## config.mk

```make
export PLATFORM = ihp-sg13g2
export DESIGN_NAME = upc_watch
export DESIGN_NICKNAME = d
export VERILOG_FILES = /design/src/rtl/upc_watch.sv
export SDC_FILE = /design/constraint.sdc
export NUM_CORES = 2
export LEC_CHECK = 0
export BUFFER_PORTS_ARGS = -buffer_cell sg13g2_buf_2
export CORE_ASPECT_RATIO = 1.75
export CORE_UTILIZATION = 35
export CTS_BUF_LIST = sg13g2_buf_8
export DETAILED_ROUTE_END_ITERATION = 10
export GPL_TIMING_DRIVEN = 0
export HOLD_SLACK_MARGIN = 0.05
export PLACE_DENSITY_LB_ADDON = 0.25
export SLEW_MARGIN = 15
export SYNTH_ARGS = -nofsm -noshare
export SYNTH_HDL_FRONTEND = slang
export SYNTH_SLANG_ARGS = --single-unit
```

## constraint.sdc

```tcl
create_clock -name clk -period 32.3 [get_ports clk]
set_clock_uncertainty 0.05 [all_clocks]
set_input_delay 6.46 -clock clk [delete_from_list [all_inputs] [get_ports clk]]
set_output_delay 6.46 -clock clk [all_outputs]
set_load 0.03 [all_outputs]
```

## src/rtl/upc_watch.sv

```systemverilog
`default_nettype none
// +----------------------------------------------------------------------------+
// | Module   : upc_watch                                                       |
// | Brief    : Micro-PC checkpoint monitor: table-driven match, pass/fail,     |
// |            loop counting and microsequencer redirect requests.             |
// |            Optional LOOP mode and counters: `UPC_WATCH_LOOP_EN.            |
// | Revision : 1.0 - initial release                                           |
// +----------------------------------------------------------------------------+
module upc_watch #(
    parameter int NCHAN = 32,
    parameter int PCW   = 12,
    parameter int CNTW  = 16,
    localparam int IDXW = (NCHAN > 1) ? $clog2(NCHAN) : 1
) (
    input  logic             clk,
    input  logic             reset,
    input  logic             retire,
    input  logic [PCW-1:0]   pc_x,
    input  logic [PCW-1:0]   pc_f,
    input  logic             cfg_we,
    input  logic [IDXW-1:0]  cfg_idx,
    input  logic [2:0]       cfg_mode,
    input  logic [PCW-1:0]   cfg_from,
    input  logic [PCW-1:0]   cfg_to,
    input  logic [PCW-1:0]   cfg_target,
    input  logic [CNTW-1:0]  cfg_count,
    output logic             redir_valid,
    output logic [PCW-1:0]   redir_addr,
    input  logic             redir_ready,
    output logic             ev_valid,
    output logic [IDXW-1:0]  ev_idx,
    output logic [NCHAN-1:0] pass_mask,
    output logic             fail,
    output logic             done,
    output logic             overrun
);

    localparam logic [2:0] c_MODE_OFF  = 3'd0;
    localparam logic [2:0] c_MODE_JUMP = 3'd1;
    localparam logic [2:0] c_MODE_LOOP = 3'd2;
    localparam logic [2:0] c_MODE_FAIL = 3'd3;
    localparam logic [2:0] c_MODE_DONE = 3'd4;

    logic [2:0]       r_mode   [NCHAN];
    logic [PCW-1:0]   r_from   [NCHAN];
    logic [PCW-1:0]   r_to     [NCHAN];
    logic [PCW-1:0]   r_target [NCHAN];

    logic             r_redir_valid;
    logic [PCW-1:0]   r_redir_addr;
    logic             r_ev_valid;
    logic [IDXW-1:0]  r_ev_idx;
    logic [NCHAN-1:0] r_pass;
    logic             r_fail;
    logic             r_done;
    logic             r_overrun;

    logic [NCHAN-1:0] w_hit;
    logic             w_any;
    logic [IDXW-1:0]  w_win;
    logic             w_pending;
    logic             w_event;
    logic             w_pass;
    logic             w_load;
    logic [PCW-1:0]   w_load_addr;
    logic             w_set_fail;
    logic             w_set_done;
    logic             w_drop;

`ifdef UPC_WATCH_LOOP_EN
    logic [CNTW-1:0]  r_limit [NCHAN];
    logic [CNTW-1:0]  r_iter  [NCHAN];
    logic             w_iter_inc;
    logic             w_iter_clr;
    logic [CNTW:0]    w_iter_next;
`else
    logic             w_unused;
    assign w_unused = ^cfg_count;
`endif

    // Per-channel match; everything is frozen once the run has failed or completed.
    always_comb begin
        w_hit = '0;
        for (int i = 0; i < NCHAN; i++) begin
            if (retire && !r_fail && !r_done) begin
                case (r_mode[i])
                    c_MODE_JUMP: w_hit[i] = (pc_x == r_from[i]) && (pc_f == r_to[i]);
`ifdef UPC_WATCH_LOOP_EN
                    c_MODE_LOOP: w_hit[i] = (pc_x == r_from[i]);
`endif
                    c_MODE_FAIL,
                    c_MODE_DONE: w_hit[i] = (pc_x == r_from[i]);
                    default:     w_hit[i] = 1'b0;
                endcase
            end
        end
    end

    always_comb begin
        w_any = 1'b0;
        w_win = '0;
        for (int i = NCHAN - 1; i >= 0; i--) begin
            if (w_hit[i]) begin
                w_any = 1'b1;
                w_win = IDXW'(i);
            end
        end
    end

    // A redirect is still occupied only if it is not being accepted this cycle.
    always_comb begin
        w_pending   = r_redir_valid && !redir_ready;
        w_event     = 1'b0;
        w_pass      = 1'b0;
        w_load      = 1'b0;
        w_load_addr = r_from[w_win];
        w_set_fail  = 1'b0;
        w_set_done  = 1'b0;
        w_drop      = 1'b0;
`ifdef UPC_WATCH_LOOP_EN
        w_iter_inc  = 1'b0;
        w_iter_clr  = 1'b0;
        w_iter_next = {1'b0, r_iter[w_win]} + (CNTW+1)'(1);
`endif
        if (w_any) begin
            case (r_mode[w_win])
                c_MODE_JUMP: begin
                    if (w_pending) begin
                        w_drop = 1'b1;
                    end else begin
                        w_event     = 1'b1;
                        w_pass      = 1'b1;
                        w_load      = 1'b1;
                        w_load_addr = r_target[w_win];
                    end
                end
`ifdef UPC_WATCH_LOOP_EN
                c_MODE_LOOP: begin
                    if (w_iter_next < {1'b0, r_limit[w_win]}) begin
                        if (w_pending) begin
                            w_drop = 1'b1;
                        end else begin
                            w_load     = 1'b1;
                            w_iter_inc = 1'b1;
                        end
                    end else begin
                        w_event    = 1'b1;
                        w_pass     = 1'b1;
                        w_iter_clr = 1'b1;
                    end
                end
`endif
                c_MODE_FAIL: begin
                    w_set_fail = 1'b1;
                    w_event    = 1'b1;
                end
                c_MODE_DONE: begin
                    w_set_done = 1'b1;
                    w_event    = 1'b1;
                end
                default: ;
            endcase
        end
    end

    always_ff @(posedge clk or posedge reset) begin
        if (reset) begin
            for (int i = 0; i < NCHAN; i++) begin
                r_mode[i]   <= c_MODE_OFF;
                r_from[i]   <= '0;
                r_to[i]     <= '0;
                r_target[i] <= '0;
            end
        end else if (cfg_we) begin
            r_mode[cfg_idx]   <= cfg_mode;
            r_from[cfg_idx]   <= cfg_from;
            r_to[cfg_idx]     <= cfg_to;
            r_target[cfg_idx] <= cfg_target;
        end
    end

`ifdef UPC_WATCH_LOOP_EN
    // A table write lands after the match update, so it always clears the counter.
    always_ff @(posedge clk or posedge reset) begin
        if (reset) begin
            for (int i = 0; i < NCHAN; i++) begin
                r_limit[i] <= '0;
                r_iter[i]  <= '0;
            end
        end else begin
            if (w_iter_inc) r_iter[w_win] <= w_iter_next[CNTW-1:0];
            if (w_iter_clr) r_iter[w_win] <= '0;
            if (cfg_we) begin
                r_limit[cfg_idx] <= cfg_count;
                r_iter[cfg_idx]  <= '0;
            end
        end
    end
`endif

    always_ff @(posedge clk or posedge reset) begin
        if (reset) begin
            r_redir_valid <= 1'b0;
            r_redir_addr  <= '0;
            r_ev_valid    <= 1'b0;
            r_ev_idx      <= '0;
            r_pass        <= '0;
            r_fail        <= 1'b0;
            r_done        <= 1'b0;
            r_overrun     <= 1'b0;
        end else begin
            r_ev_valid <= w_event;
            if (w_event) r_ev_idx <= w_win;
            if (w_load) begin
                r_redir_valid <= 1'b1;
                r_redir_addr  <= w_load_addr;
            end else if (redir_ready) begin
                r_redir_valid <= 1'b0;
            end
            if (w_pass) r_pass[w_win] <= 1'b1;
            if (cfg_we) r_pass[cfg_idx] <= 1'b0;
            if (w_set_fail) r_fail <= 1'b1;
            if (w_set_done) r_done <= 1'b1;
            if (w_drop) r_overrun <= 1'b1;
        end
    end

    assign redir_valid = r_redir_valid;
    assign redir_addr  = r_redir_addr;
    assign ev_valid    = r_ev_valid;
    assign ev_idx      = r_ev_idx;
    assign pass_mask   = r_pass;
    assign fail        = r_fail;
    assign done        = r_done;
    assign overrun     = r_overrun;

endmodule
`default_nettype wire

```

## ihp-sg13g2_excerpts/config.mk

```make
# From ihp-sg13g2/config.mk (excerpt)
# The design's config.mk overrides what is set with ?=.
export DONT_USE_CELLS += \
sg13g2_lgcp_1 \
sg13g2_sighold \
sg13g2_slgcp_1 \
sg13g2_dfrbp_2
export MIN_ROUTING_LAYER    ?= Metal2
export MAX_ROUTING_LAYER    ?= Metal5
```

## ihp-sg13g2_excerpts/tech.lef

```lef
# From ihp-sg13g2/lef/sg13g2_tech.lef (excerpt)
LAYER Metal1
  TYPE ROUTING ;
  DIRECTION HORIZONTAL ;
  PITCH 0.42 ;
  WIDTH 0.16 ;
END Metal1
LAYER Metal2
  TYPE ROUTING ;
  DIRECTION VERTICAL ;
  PITCH 0.48 ;
  WIDTH 0.20 ;
END Metal2
LAYER Metal3
  TYPE ROUTING ;
  DIRECTION HORIZONTAL ;
  PITCH 0.42 ;
  WIDTH 0.20 ;
END Metal3
LAYER Metal4
  TYPE ROUTING ;
  DIRECTION VERTICAL ;
  PITCH 0.48 ;
  WIDTH 0.20 ;
END Metal4
LAYER Metal5
  TYPE ROUTING ;
  DIRECTION HORIZONTAL ;
  PITCH 0.42 ;
  WIDTH 0.20 ;
END Metal5
# From ihp-sg13g2/lef/sg13g2_stdcell.lef (excerpt)
SITE CoreSite
  CLASS CORE ;
  SIZE 0.48 BY 3.78 ;
END CoreSite
```

## ihp-sg13g2_excerpts/setRC.tcl

```tcl
# From ihp-sg13g2/setRC.tcl (excerpt)
# Resistance in kohm and capacitance in pF, per um of wire. Final timing uses extracted values instead.
set_layer_rc -layer Metal2 -resistance 2.53519E-03 -capacitance 1.69121E-04
set_layer_rc -layer Metal3 -resistance 1.54329E-03 -capacitance 1.82832E-04
set_layer_rc -layer Metal4 -resistance 6.31424E-04 -capacitance 1.66454E-04
set_layer_rc -layer Metal5 -resistance 6.84051E-04 -capacitance 8.57431E-05
set_wire_rc -signal -resistance 2.07259E-03 -capacitance 1.73072E-04
set_wire_rc -clock -resistance 2.48603E-03 -capacitance 1.44812E-04
```

## ihp-sg13g2_excerpts/cells.lib

```liberty
/* Parts of the Liberty data used for synthesis and timing (excerpt, values as in the source). It
   holds, for a selection of cell families, the type with the most instances after synthesis. It
   also covers part of the worst setup path after layout. Some of that path's arcs have their delay
   table, in full. Where several tables fit an arc's edges, the slowest sets its delay; tables that
   set no delay on this path are left out. The other tables are samples, cut to their first index
   points. Everything else is left out. */
/* ihp-sg13g2/lib/sg13g2_stdcell_typ_1p20V_25C.lib */
library (sg13g2_stdcell_typ_1p20V_25C) {
  delay_model : table_lookup;
  capacitive_load_unit (1,pf);
  leakage_power_unit : "1pW";
  time_unit : "1ns";
  voltage_unit : "1V";
  input_threshold_pct_fall : 50;
  input_threshold_pct_rise : 50;
  nom_temperature : 25;
  nom_voltage : 1.2;
  output_threshold_pct_fall : 50;
  output_threshold_pct_rise : 50;
  slew_lower_threshold_pct_fall : 20;
  slew_lower_threshold_pct_rise : 20;
  slew_upper_threshold_pct_fall : 80;
  slew_upper_threshold_pct_rise : 80;
  operating_conditions (sg13g2_stdcell_typ_1p20V_25C) {
    process : 1;
    temperature : 25;
    voltage : 1.2;
  }
  power_lut_template (POWER_7x7ds1) {
    variable_1 : input_transition_time;
    variable_2 : total_output_net_capacitance;
  }
  lu_table_template (TIMING_DELAY_7x7ds1) {
    variable_1 : input_net_transition;
    variable_2 : total_output_net_capacitance;
  }
  power_lut_template (passive_POWER_7x1ds1) {
    variable_1 : input_transition_time;
  }
  cell (sg13g2_buf_1) {
    area : 7.2576;
    cell_leakage_power : 110.317;
    pin (X) {
      direction : "output";
      function : "A";
    }
    pin (A) {
      direction : "input";
      capacitance : 0.00226339;
      rise_capacitance : 0.00229273;
      fall_capacitance : 0.00223405;
    }
  }
  cell (sg13g2_dfrbpq_1) {
    area : 48.9888;
    cell_leakage_power : 510.516;
    pin (Q) {
      direction : "output";
      function : "IQ";
    }
    pin (CLK) {
      direction : "input";
      capacitance : 0.00276968;
      rise_capacitance : 0.00296935;
      fall_capacitance : 0.00253673;
      internal_power () {
        rise_power (passive_POWER_7x1ds1) {
          index_1 ("0.0186, 0.0966");
          values ( \
            "0.0110468, 0.0106605" \
          );
        }
      }
    }
    pin (D) {
      direction : "input";
      capacitance : 0.00141962;
      rise_capacitance : 0.00140953;
      fall_capacitance : 0.00142972;
    }
    pin (RESET_B) {
      direction : "input";
      capacitance : 0.00508666;
      rise_capacitance : 0.00509659;
      fall_capacitance : 0.00507838;
    }
    ff (IQ,IQN) {
      clear : "RESET_B'";
      clocked_on : "CLK";
      next_state : "D";
    }
  }
  cell (sg13g2_mux2_1) {
    area : 18.144;
    cell_leakage_power : 246.339;
    pin (X) {
      direction : "output";
      function : "(!S*A0)+(S*A1)";
      timing () {
        related_pin : "S";
        timing_sense : negative_unate;
        timing_type : combinational;
        when : "(A0 * !A1)";
        cell_fall (TIMING_DELAY_7x7ds1) {
          index_1 ("0.0186, 0.0966, 0.174, 0.3294, 0.6408, 1.263, 2.5074");
          index_2 ("0.001, 0.0234, 0.039, 0.0648, 0.108, 0.18, 0.3");
          values ( \
            "0.138607, 0.204684, 0.240811, 0.299048, 0.395457, 0.555442, 0.821987", \
            "0.171992, 0.237997, 0.274246, 0.332492, 0.428918, 0.58914, 0.855724", \
            "0.193266, 0.259153, 0.295551, 0.353757, 0.450214, 0.610351, 0.876965", \
            "0.223782, 0.289763, 0.326061, 0.384371, 0.480781, 0.640974, 0.90745", \
            "0.268417, 0.334422, 0.370815, 0.429111, 0.525507, 0.685743, 0.952196", \
            "0.330238, 0.396961, 0.433315, 0.491585, 0.588106, 0.748273, 1.01484", \
            "0.412935, 0.481315, 0.517845, 0.576458, 0.672935, 0.833431, 1.0999" \
          );
        }
      }
      internal_power () {
        related_pin : "S";
        rise_power (POWER_7x7ds1) {
          index_1 ("0.0186, 0.0966");
          index_2 ("0.001, 0.0234");
          values ( \
            "0.00907677, 0.00945737", \
            "0.00898543, 0.00934673" \
          );
        }
      }
    }
    pin (A0) {
      direction : "input";
      capacitance : 0.00278055;
      rise_capacitance : 0.00282301;
      fall_capacitance : 0.00273808;
    }
    pin (A1) {
      direction : "input";
      capacitance : 0.00288461;
      rise_capacitance : 0.0029269;
      fall_capacitance : 0.00284232;
    }
    pin (S) {
      direction : "input";
      capacitance : 0.00505031;
      rise_capacitance : 0.00509659;
      fall_capacitance : 0.00500403;
    }
  }
  cell (sg13g2_xor2_1) {
    area : 14.5152;
    cell_leakage_power : 184.817;
    pin (X) {
      direction : "output";
      function : "(A^B)";
      timing () {
        related_pin : "B";
        timing_sense : non_unate;
        timing_type : combinational;
        cell_fall (TIMING_DELAY_7x7ds1) {
          index_1 ("0.0186, 0.0966, 0.174, 0.3294, 0.6408, 1.263, 2.5074");
          index_2 ("0.001, 0.0234, 0.039, 0.0648, 0.108, 0.18, 0.3");
          values ( \
            "0.0390439, 0.134151, 0.198205, 0.303748, 0.480365, 0.773857, 1.26301", \
            "0.0684126, 0.17613, 0.240803, 0.346388, 0.522808, 0.816893, 1.30572", \
            "0.0867431, 0.213214, 0.281447, 0.388427, 0.564772, 0.858433, 1.34786", \
            "0.112062, 0.271723, 0.351199, 0.467295, 0.648004, 0.941623, 1.43073", \
            "0.147339, 0.359064, 0.459297, 0.598626, 0.801712, 1.10883, 1.59943", \
            "0.194701, 0.483622, 0.61506, 0.7963, 1.04607, 1.40215, 1.92881", \
            "0.256981, 0.650146, 0.832873, 1.07507, 1.40595, 1.85558, 2.48411" \
          );
        }
      }
    }
    pin (A) {
      direction : "input";
      capacitance : 0.00574527;
      rise_capacitance : 0.00581365;
      fall_capacitance : 0.00567688;
    }
    pin (B) {
      direction : "input";
      capacitance : 0.00513561;
      rise_capacitance : 0.00521677;
      fall_capacitance : 0.00505445;
    }
  }
}
```

# Yosys cells after proc, flatten, opt, wreduce, memory -nomap -nowiden
# Index checks and enable logic that the tools add are counted.
# op_classes
n_addsub	0
mul	0
div_mod_pow	0
order_cmp	7
n_eq_ne	163
shifts	0
mux	168
bitwise_logic	5
reduce_logical	75
# ops
cell	count
$bwmux 384	3
$eq 12x12->1	64
$mux 5	32
$bmux 12 s5	2
$eq 3x1->1 const B	33
$eq 3x2->1 const B	33
$eq 3x3->1 const B	33
$bwmux 96	1
$mux 12	8
$mux 1	79
$pmux 1 s2	33
$reduce_or 2->1	33
$mux 32	2
$demux 12 s5	1
$logic_and 1x1->1	38
$and 32x32->32	1
$not 32->32	1
$or 32x32->32	1
$bmux 3 s5	1
$demux 3 s5	1
$ge 6x6->1 const B	2
$lt 5x6->1 const B	2
$not 5->6	2
$demux 1 s5	2
other kinds (5)	10
# word_totals
reg_bits	1302
latchBits	0
mem_bits_rw	0
mem_bits_ro	0
in_bits	89
output_inout_bits	54
memories	0

# Longest topological paths before layout
# logic_depth
depth_word	46
depth_mapped	26
ltp_nobuf	16

# Worst setup path before layout
# OpenSTA, ideal clock, no wires.
# synth_timing
kind	in2reg
from	input pc_f[8]
to	register r_pass[18], in the netlist pass_mask[18]
setup_time_ns	0.122
arrival_time_ns	9.065
required_time_ns	32.128
slack_ns	23.063
cell_stages	23
path_cell_list	buf_8 > buf_8 > xor2_1 > nor4_2 > nand4_1 > o21ai_1 > buf_2 > a22oi_1 > buf_4 > and3_1 > nor4_2 > nand2_1 > a221oi_1 > buf_4 > buf_16 > mux2_1 > a221oi_1 > and3_1 > and4_2 > buf_16 > buf_16 > nand4_1 > a21oi_2
# synth_between
elab_chain_cells	46
elab_cells_between_ends	208
classes_between	order compare: 2; eq/ne: 33; mux: 137; bitwise: 3; reduce/logical: 33
# synth_lines
item	line_no	rtl
from (decl)	19	input logic [PCW-1:0] pc_f,
$eq 12x12->1	87	c_MODE_JUMP: w_hit[i] = (pc_x == r_from[i]) && (pc_f == r_to[i]);
$logic_and 1x1->1	87	
$pmux 1 s2	86	case (r_mode[i])
$mux 1	85	if (retire && !r_fail && !r_done) begin
$mux 5 (32 in a row)	103	if (w_hit[i]) begin
$not 5->6 (not written as such)	126	case (r_mode[w_win])
$bmux 3 s5	126	
$mux 3 (not written as such) (2 in a row)	126	
$eq 3x1->1	126	
$mux 1	126	
$mux 1	125	if (w_any) begin
$mux 32 (*)	220	if (w_pass) r_pass[w_win] <= 1'b1;
$and 32x32->32 (no line)	n/a	
$mux 32 (*)	221	if (cfg_we) r_pass[cfg_idx] <= 1'b0;
to (signal assigned)	207	r_pass <= '0;
to (signal, indexed assignment)	220	
to (signal, indexed assignment)	221	
to (decl)	53	logic [NCHAN-1:0] r_pass;
# Mark *: on every way between the ends. The rest lies on a longest branch, timed or not. The select of a mux whose other input is x is not followed.
# A chain may end at the register's enable or synchronous reset.

# Final worst setup path
# layout_timing
from	input pc_f[4]
to	register r_redir_addr[3], in the netlist redir_addr[3]
# layout_between
elab_chain_cells	43
elab_cells_between_ends	208
classes_between	eq/ne: 33; mux: 142; bitwise: 1; reduce/logical: 32
# layout_lines
item	line_no	rtl
$eq 12x12->1	87	
$logic_and 1x1->1	87	
$pmux 1 s2	86	
$mux 1	85	
$mux 5 (32 in a row)	103	
$not 5->6 (not written as such)	116, 126, 134	
$bmux 3 s5, or another cell as far along	126	
$mux 3 (not written as such), or another cell as far along (2 in a row)	126	
$eq 3x1->1 / $mux 12 (equally long branches)	126, 128	
$mux 12 / $mux 1 (equally long branches)	126	
$mux 12 / $mux 1 (equally long branches)	125	
to (signal assigned)	216	r_redir_addr <= w_load_addr;
to (decl)	50	logic [PCW-1:0] r_redir_addr;
# Several ways; a longest one is shown, not always the timed one. The select of a mux whose other input is x is not followed.

# Use of the excerpt's cells after synthesis
# synth_cells_by_type
cell	count	area_um2
mux2_1	1584	28740.1
dfrbpq_1	1302	63783.4
buf_1	400	2903.0
xor2_1	397	5762.5
other types (34)	1969	23501.1
all cells	5652	124690.2

# Slew, load and delay along the final worst setup path
# Extracted parasitics: loads include the wires, and delays are computed at the effective capacitance, not at the whole load.
# layout_path_start
kind	in2reg
port_arrival_ns	6.4600
# layout_arcs
cell	arc	edges	wire_delay_in_ns	in_slew_ns	fanout	output_load_pF	cell_delay_ns	t_out_ns
buf_8	A to X	rise to rise	0.0001	0.0002	5	0.0583	0.0684	6.5285
buf_8	A to X	rise to rise	0.0023	0.0403	3	0.0328	0.0787	6.6095
buf_1	A to X	rise to rise	0.0000	0.0297	8	0.1265	0.4008	7.0103
buf_16	A to X	rise to rise	0.0089	0.5140	3	0.0375	0.1909	7.2102
buf_1	A to X	rise to rise	0.0000	0.0446	8	0.1579	0.4892	7.6995
buf_8	A to X	rise to rise	0.0245	0.6441	3	0.0579	0.2297	7.9537
buf_1	A to X	rise to rise	0.0003	0.0631	8	0.1269	0.4193	8.3732
xor2_1	B to X	rise to fall	0.0009	0.5173	1	0.0054	0.1705	8.5447
nor4_1	B to Y	fall to rise	0.0000	0.1251	1	0.0178	0.3447	8.8894
nand3_1	B to Y	rise to fall	0.0004	0.3456	1	0.0042	0.1486	9.0385
o21ai_1	A1 to Y	fall to rise	0.0000	0.0993	1	0.0070	0.1392	9.1777
buf_4	A to X	rise to rise	0.0001	0.1201	7	0.0312	0.1465	9.3243
[9 not listed]	n/a	n/a	n/a	n/a	n/a	n/a	n/a	n/a
buf_1	A to X	rise to rise	0.0008	0.0582	8	0.1476	0.4676	11.5011
buf_8	A to X	rise to rise	0.0009	0.5982	3	0.0332	0.2114	11.7133
buf_1	A to X	rise to rise	0.0013	0.0528	8	0.0665	0.2493	11.9639
buf_4	A to X	rise to rise	0.0020	0.2746	3	0.0493	0.2130	12.1788
buf_1	A to X	rise to rise	0.0002	0.0717	8	0.1272	0.4162	12.5952
buf_4	A to X	rise to rise	0.0030	0.5194	3	0.0360	0.2588	12.8570
buf_1	A to X	rise to rise	0.0011	0.0690	8	0.1417	0.4567	13.3148
mux2_1	S to X	rise to fall	0.0181	0.5754	1	0.0070	0.2765	13.6094
mux2_1	A1 to X	fall to fall	0.0001	0.0496	1	0.0091	0.1366	13.7462
a22oi_1	B1 to Y	fall to rise	0.0001	0.0548	1	0.0209	0.1905	13.9368
nand3_1	B to Y	rise to fall	0.0006	0.2221	1	0.0123	0.1882	14.1257
mux2_1	A1 to X	fall to fall	0.0002	0.1423	1	0.0026	0.1483	14.2742
# layout_path_end
arrival_time_ns	14.2742
required_time_ns	32.5929
slack_ns	18.3187

==> flow_metrics.py <==
metrics = {
    "cts": {
        "hold_buffers": 0,
        "post-cts-setup-buffer-count": 0,
        "h-tree-depth": 5,
        "cts_made_buffers": 205,
        "clkLatencyLatePin_ns": 0.47,
        "clock-root-buffer": "buf_8",
        "cts_tree": "built",
        "cts_resized": 0,
        "clkSinkCount": 1302,
        "cts_buffer_depth": 4,
        "path_clk_slew_ns": 0.03,
    },
    "floorplan": {
        "die-area_sq_mm": 0.4009,
        "io_pins": 143,
        "nWellTaps": 0,
        "die_y_um": 824.6,
        "start_util": 0.3519,
        "die_w_um": 486.2,
        "core_area_sq_mm": 0.3544,
        "rows": 208,
    },
    "sta": {
        "slew_headroom": 0.7007,
        "slew_viol_final": 0,
        "tightest_slew_ns": 0.7506,
        "setup_viol": 0,
        "fmax_mhz": 71.52,
        "drv_fanout": 0,
        "min_period_ns": 13.98,
        "whs_ns": 0.2316,
        "post-route-period-util": 0.4329,
        "hold_violations": 0,
        "rsz0062_at_grt": "false",
    },
    "global_routing": {
        "grt_pass1_wl_um": 516000,
        "grt_start_max_net_pins": 9,
        "first_global_vias": 49850,
        "grt-ovfl-total": 0,
        "gr-usage-all-layers": 0.1227,
        "antenna_found_initial": 25,
    },
    "layout": {
        "synthToLayoutAreaGrowth_pct": 8.185,
        "fin_nets": 6627,
        "postLayoutCellArea_sq_mm": 0.1349,
        "final_common_cell": "mux2_1",
        "drive_gt1_frac": 0.08150,
        "fill_cells": 21250,
        "mostFrequentLayoutCells": "mux2_1, dfrbpq_1, buf_1, xor2_1, xnor2_1",
    },
    "pwr": {
        "powerDensity_mw_per_mm2": 31.79,
        "p_leak_nw": 14600,
        "finalPower_w": 0.004289,
        "peakVddDrop_v": 0.0005500,
    },
    "drt": {
        "drt_drc_violations_left": 0,
        "wl_um": 392100,
        "drt-metal2-wl_um": 207400,
        "via_count": 51110,
        "dr.pass1.iters": 5,
        "wl_metal4_um": 41070,
        "wl_metal3_um": 143200,
        "dr.first_iter.drc_count": 4686,
        "routed.top_layer": "Metal5",
        "routedWlPerCell_um": 59.84,
        "avgViaCountPerCell": 7.799,
        "ant_nets": 0,
    },
    "critical_path": {
        "path_delay_family": "buffers and inverters",
        "cp-start-kind": "primary input",
        "cp_slowest_cell": "buf_1",
        "worstPathMaxFanout": 8,
        "cpPeakStageDelay_ns": 0.49,
        "critPathBufInv": 19,
        "cp-end-kind": "register",
        "crit_top_cell": "buf_1",
        "cp.arrival_ns": 14.27,
        "crit_required_ns": 32.59,
        "path_class": "in -> reg",
    },
    "placed_design": {
        "portBuffers": 60,
        "place_area_sq_mm": 0.1297,
        "hpwlAfterDp_um": 320300,
        "place.gp.congestion": 0.5204,
    },
    "run_status": {
        "status": "finished, final reports clean",
    },
    "logic_synthesis": {
        "ys_top_cells_by_area": "dfrbpq_1, mux2_1, xor2_1",
        "syn-cell-area_sq_mm": 0.1247,
        "syn_nets": 5741,
        "ys_ff_latch": 1302,
        "synth.yosys.seq_area_share": 0.5115,
        "synthFlopType": "dfrbpq_1",
        "ys_warn_count": 1,
        "synth.distinct_cells": 38,
        "yosysTopAreaCell": "dfrbpq_1",
        "synth_cells": 5652,
        "avgSynthCellArea_sq_um": 22.06,
        "synthDominantCellAreaShare": 0.5115,
    },
    "job": {
        "drv_cap": 0,
    },
    "hold_path": {
        "holdCritPathClass": "reg -> reg",
    },
}
==> sequential cells by signal, indices dropped and copies added, names as in the netlist <==
name / flops
redir_addr: 12
overrun: 1
r_to: 384
r_target: 384
fail: 1
ev_idx: 5
r_from: 384
done: 1
redir_valid: 1
ev_valid: 1
pass_mask: 32
r_mode: 96
==> final timing paths <==
check,depth (start not counted),slack (ns),to,from
worst max-delay path,33,18.32,redir_addr[3],pc_f[4]
worst min-delay path,2,0.23,pass_mask[29],pass_mask[29]
worst max register to register,30,25.01,redir_addr[3],fail
worst min register to register,2,0.23,pass_mask[29],pass_mask[29]
max in group asynchronous,8,24.04,r_target[219],reset
min in group asynchronous,4,6.89,r_mode[94],reset
==> worst min-delay path: stages, from the launching register on <==
cell,delay (ns)
dfrbpq_1,0.18
a21oi_1,0.04
nor2_1,0.03
==> cell type report <==
class / instances / area, sq um / share of cell area
flip-flops and latches: 1302 / 63780 / 0.4728
multi-input cells: 3667 / 53050 / 0.3933
plain buffers: 617 / 7495 / 0.05556
clock buffers: 218 / 5142 / 0.03812
repair buffers: 679 / 5037 / 0.03734
inverters: 66 / 364.7 / 0.002703
clock inverters: 3 / 21.77 / 0.0001614
diodes: 1 / 5.443 / 0.00004035
==> power by group <==
part           total [W]  switching (W)  internal, W
logic           0.000631       0.000309     0.000320
clock network   0.000957       0.000446     0.000499
registers        0.00270       0.000122      0.00258
==> cells by family after synthesis <==
| family | after synthesis | share of synthesized area |
|---|---|---|
| compound gates | 239 | 0.02071 |
| buf+inv | 683 | 0.06304 |
| xor+xnor | 782 | 0.09103 |
| flops | 1302 | 0.5115 |
| simple gates | 1062 | 0.08319 |
| mux | 1584 | 0.2305 |
==> stage by stage <==
| step | std cells | setup slack [ns] | utilization | TNS [ns] |
|---|---|---|---|---|
| after floorplan | 5652 | 3.801 | - | 0 |
| after global placement | 5712 | -7.175 | 0.3534 | -7229.18 |
| after detailed placement | 6331 | 17.77 | 0.3661 | 0 |
| after CTS | 6552 | 18.35 | 0.3807 | 0 |
| after global routing | 6552 | 18.05 | 0.3807 | 0 |
| final | 6553 | 18.32 | 0.3807 | 0 |
==> cell usage after synthesis (29+ instances only) <==
master	number
xnor2_1	385
a221oi_1	31
buf_2	41
nand3b_1	29
nand2b_1	41
buf_8	85
nand3_1	115
inv_1	63
nand2_1	109
xor2_1	397
dfrbpq_1	1302
nor3_1	93
and4_1	33
nor2b_1	55
buf_4	62
a22oi_1	70
buf_16	29
o21ai_1	47
a21oi_1	60
nor2_1	181
mux2_1	1584
nor4_1	86
buf_1	400
nand4_1	168
and2_1	52
==> routing by layer <==
layer,up-vias,GRT usage
Metal1,22570,-
Metal5,-,0
Metal4,77,0.02948
Metal2,25900,0.3199
Metal3,2563,0.1589
Power figures use the tool's default switching activity.
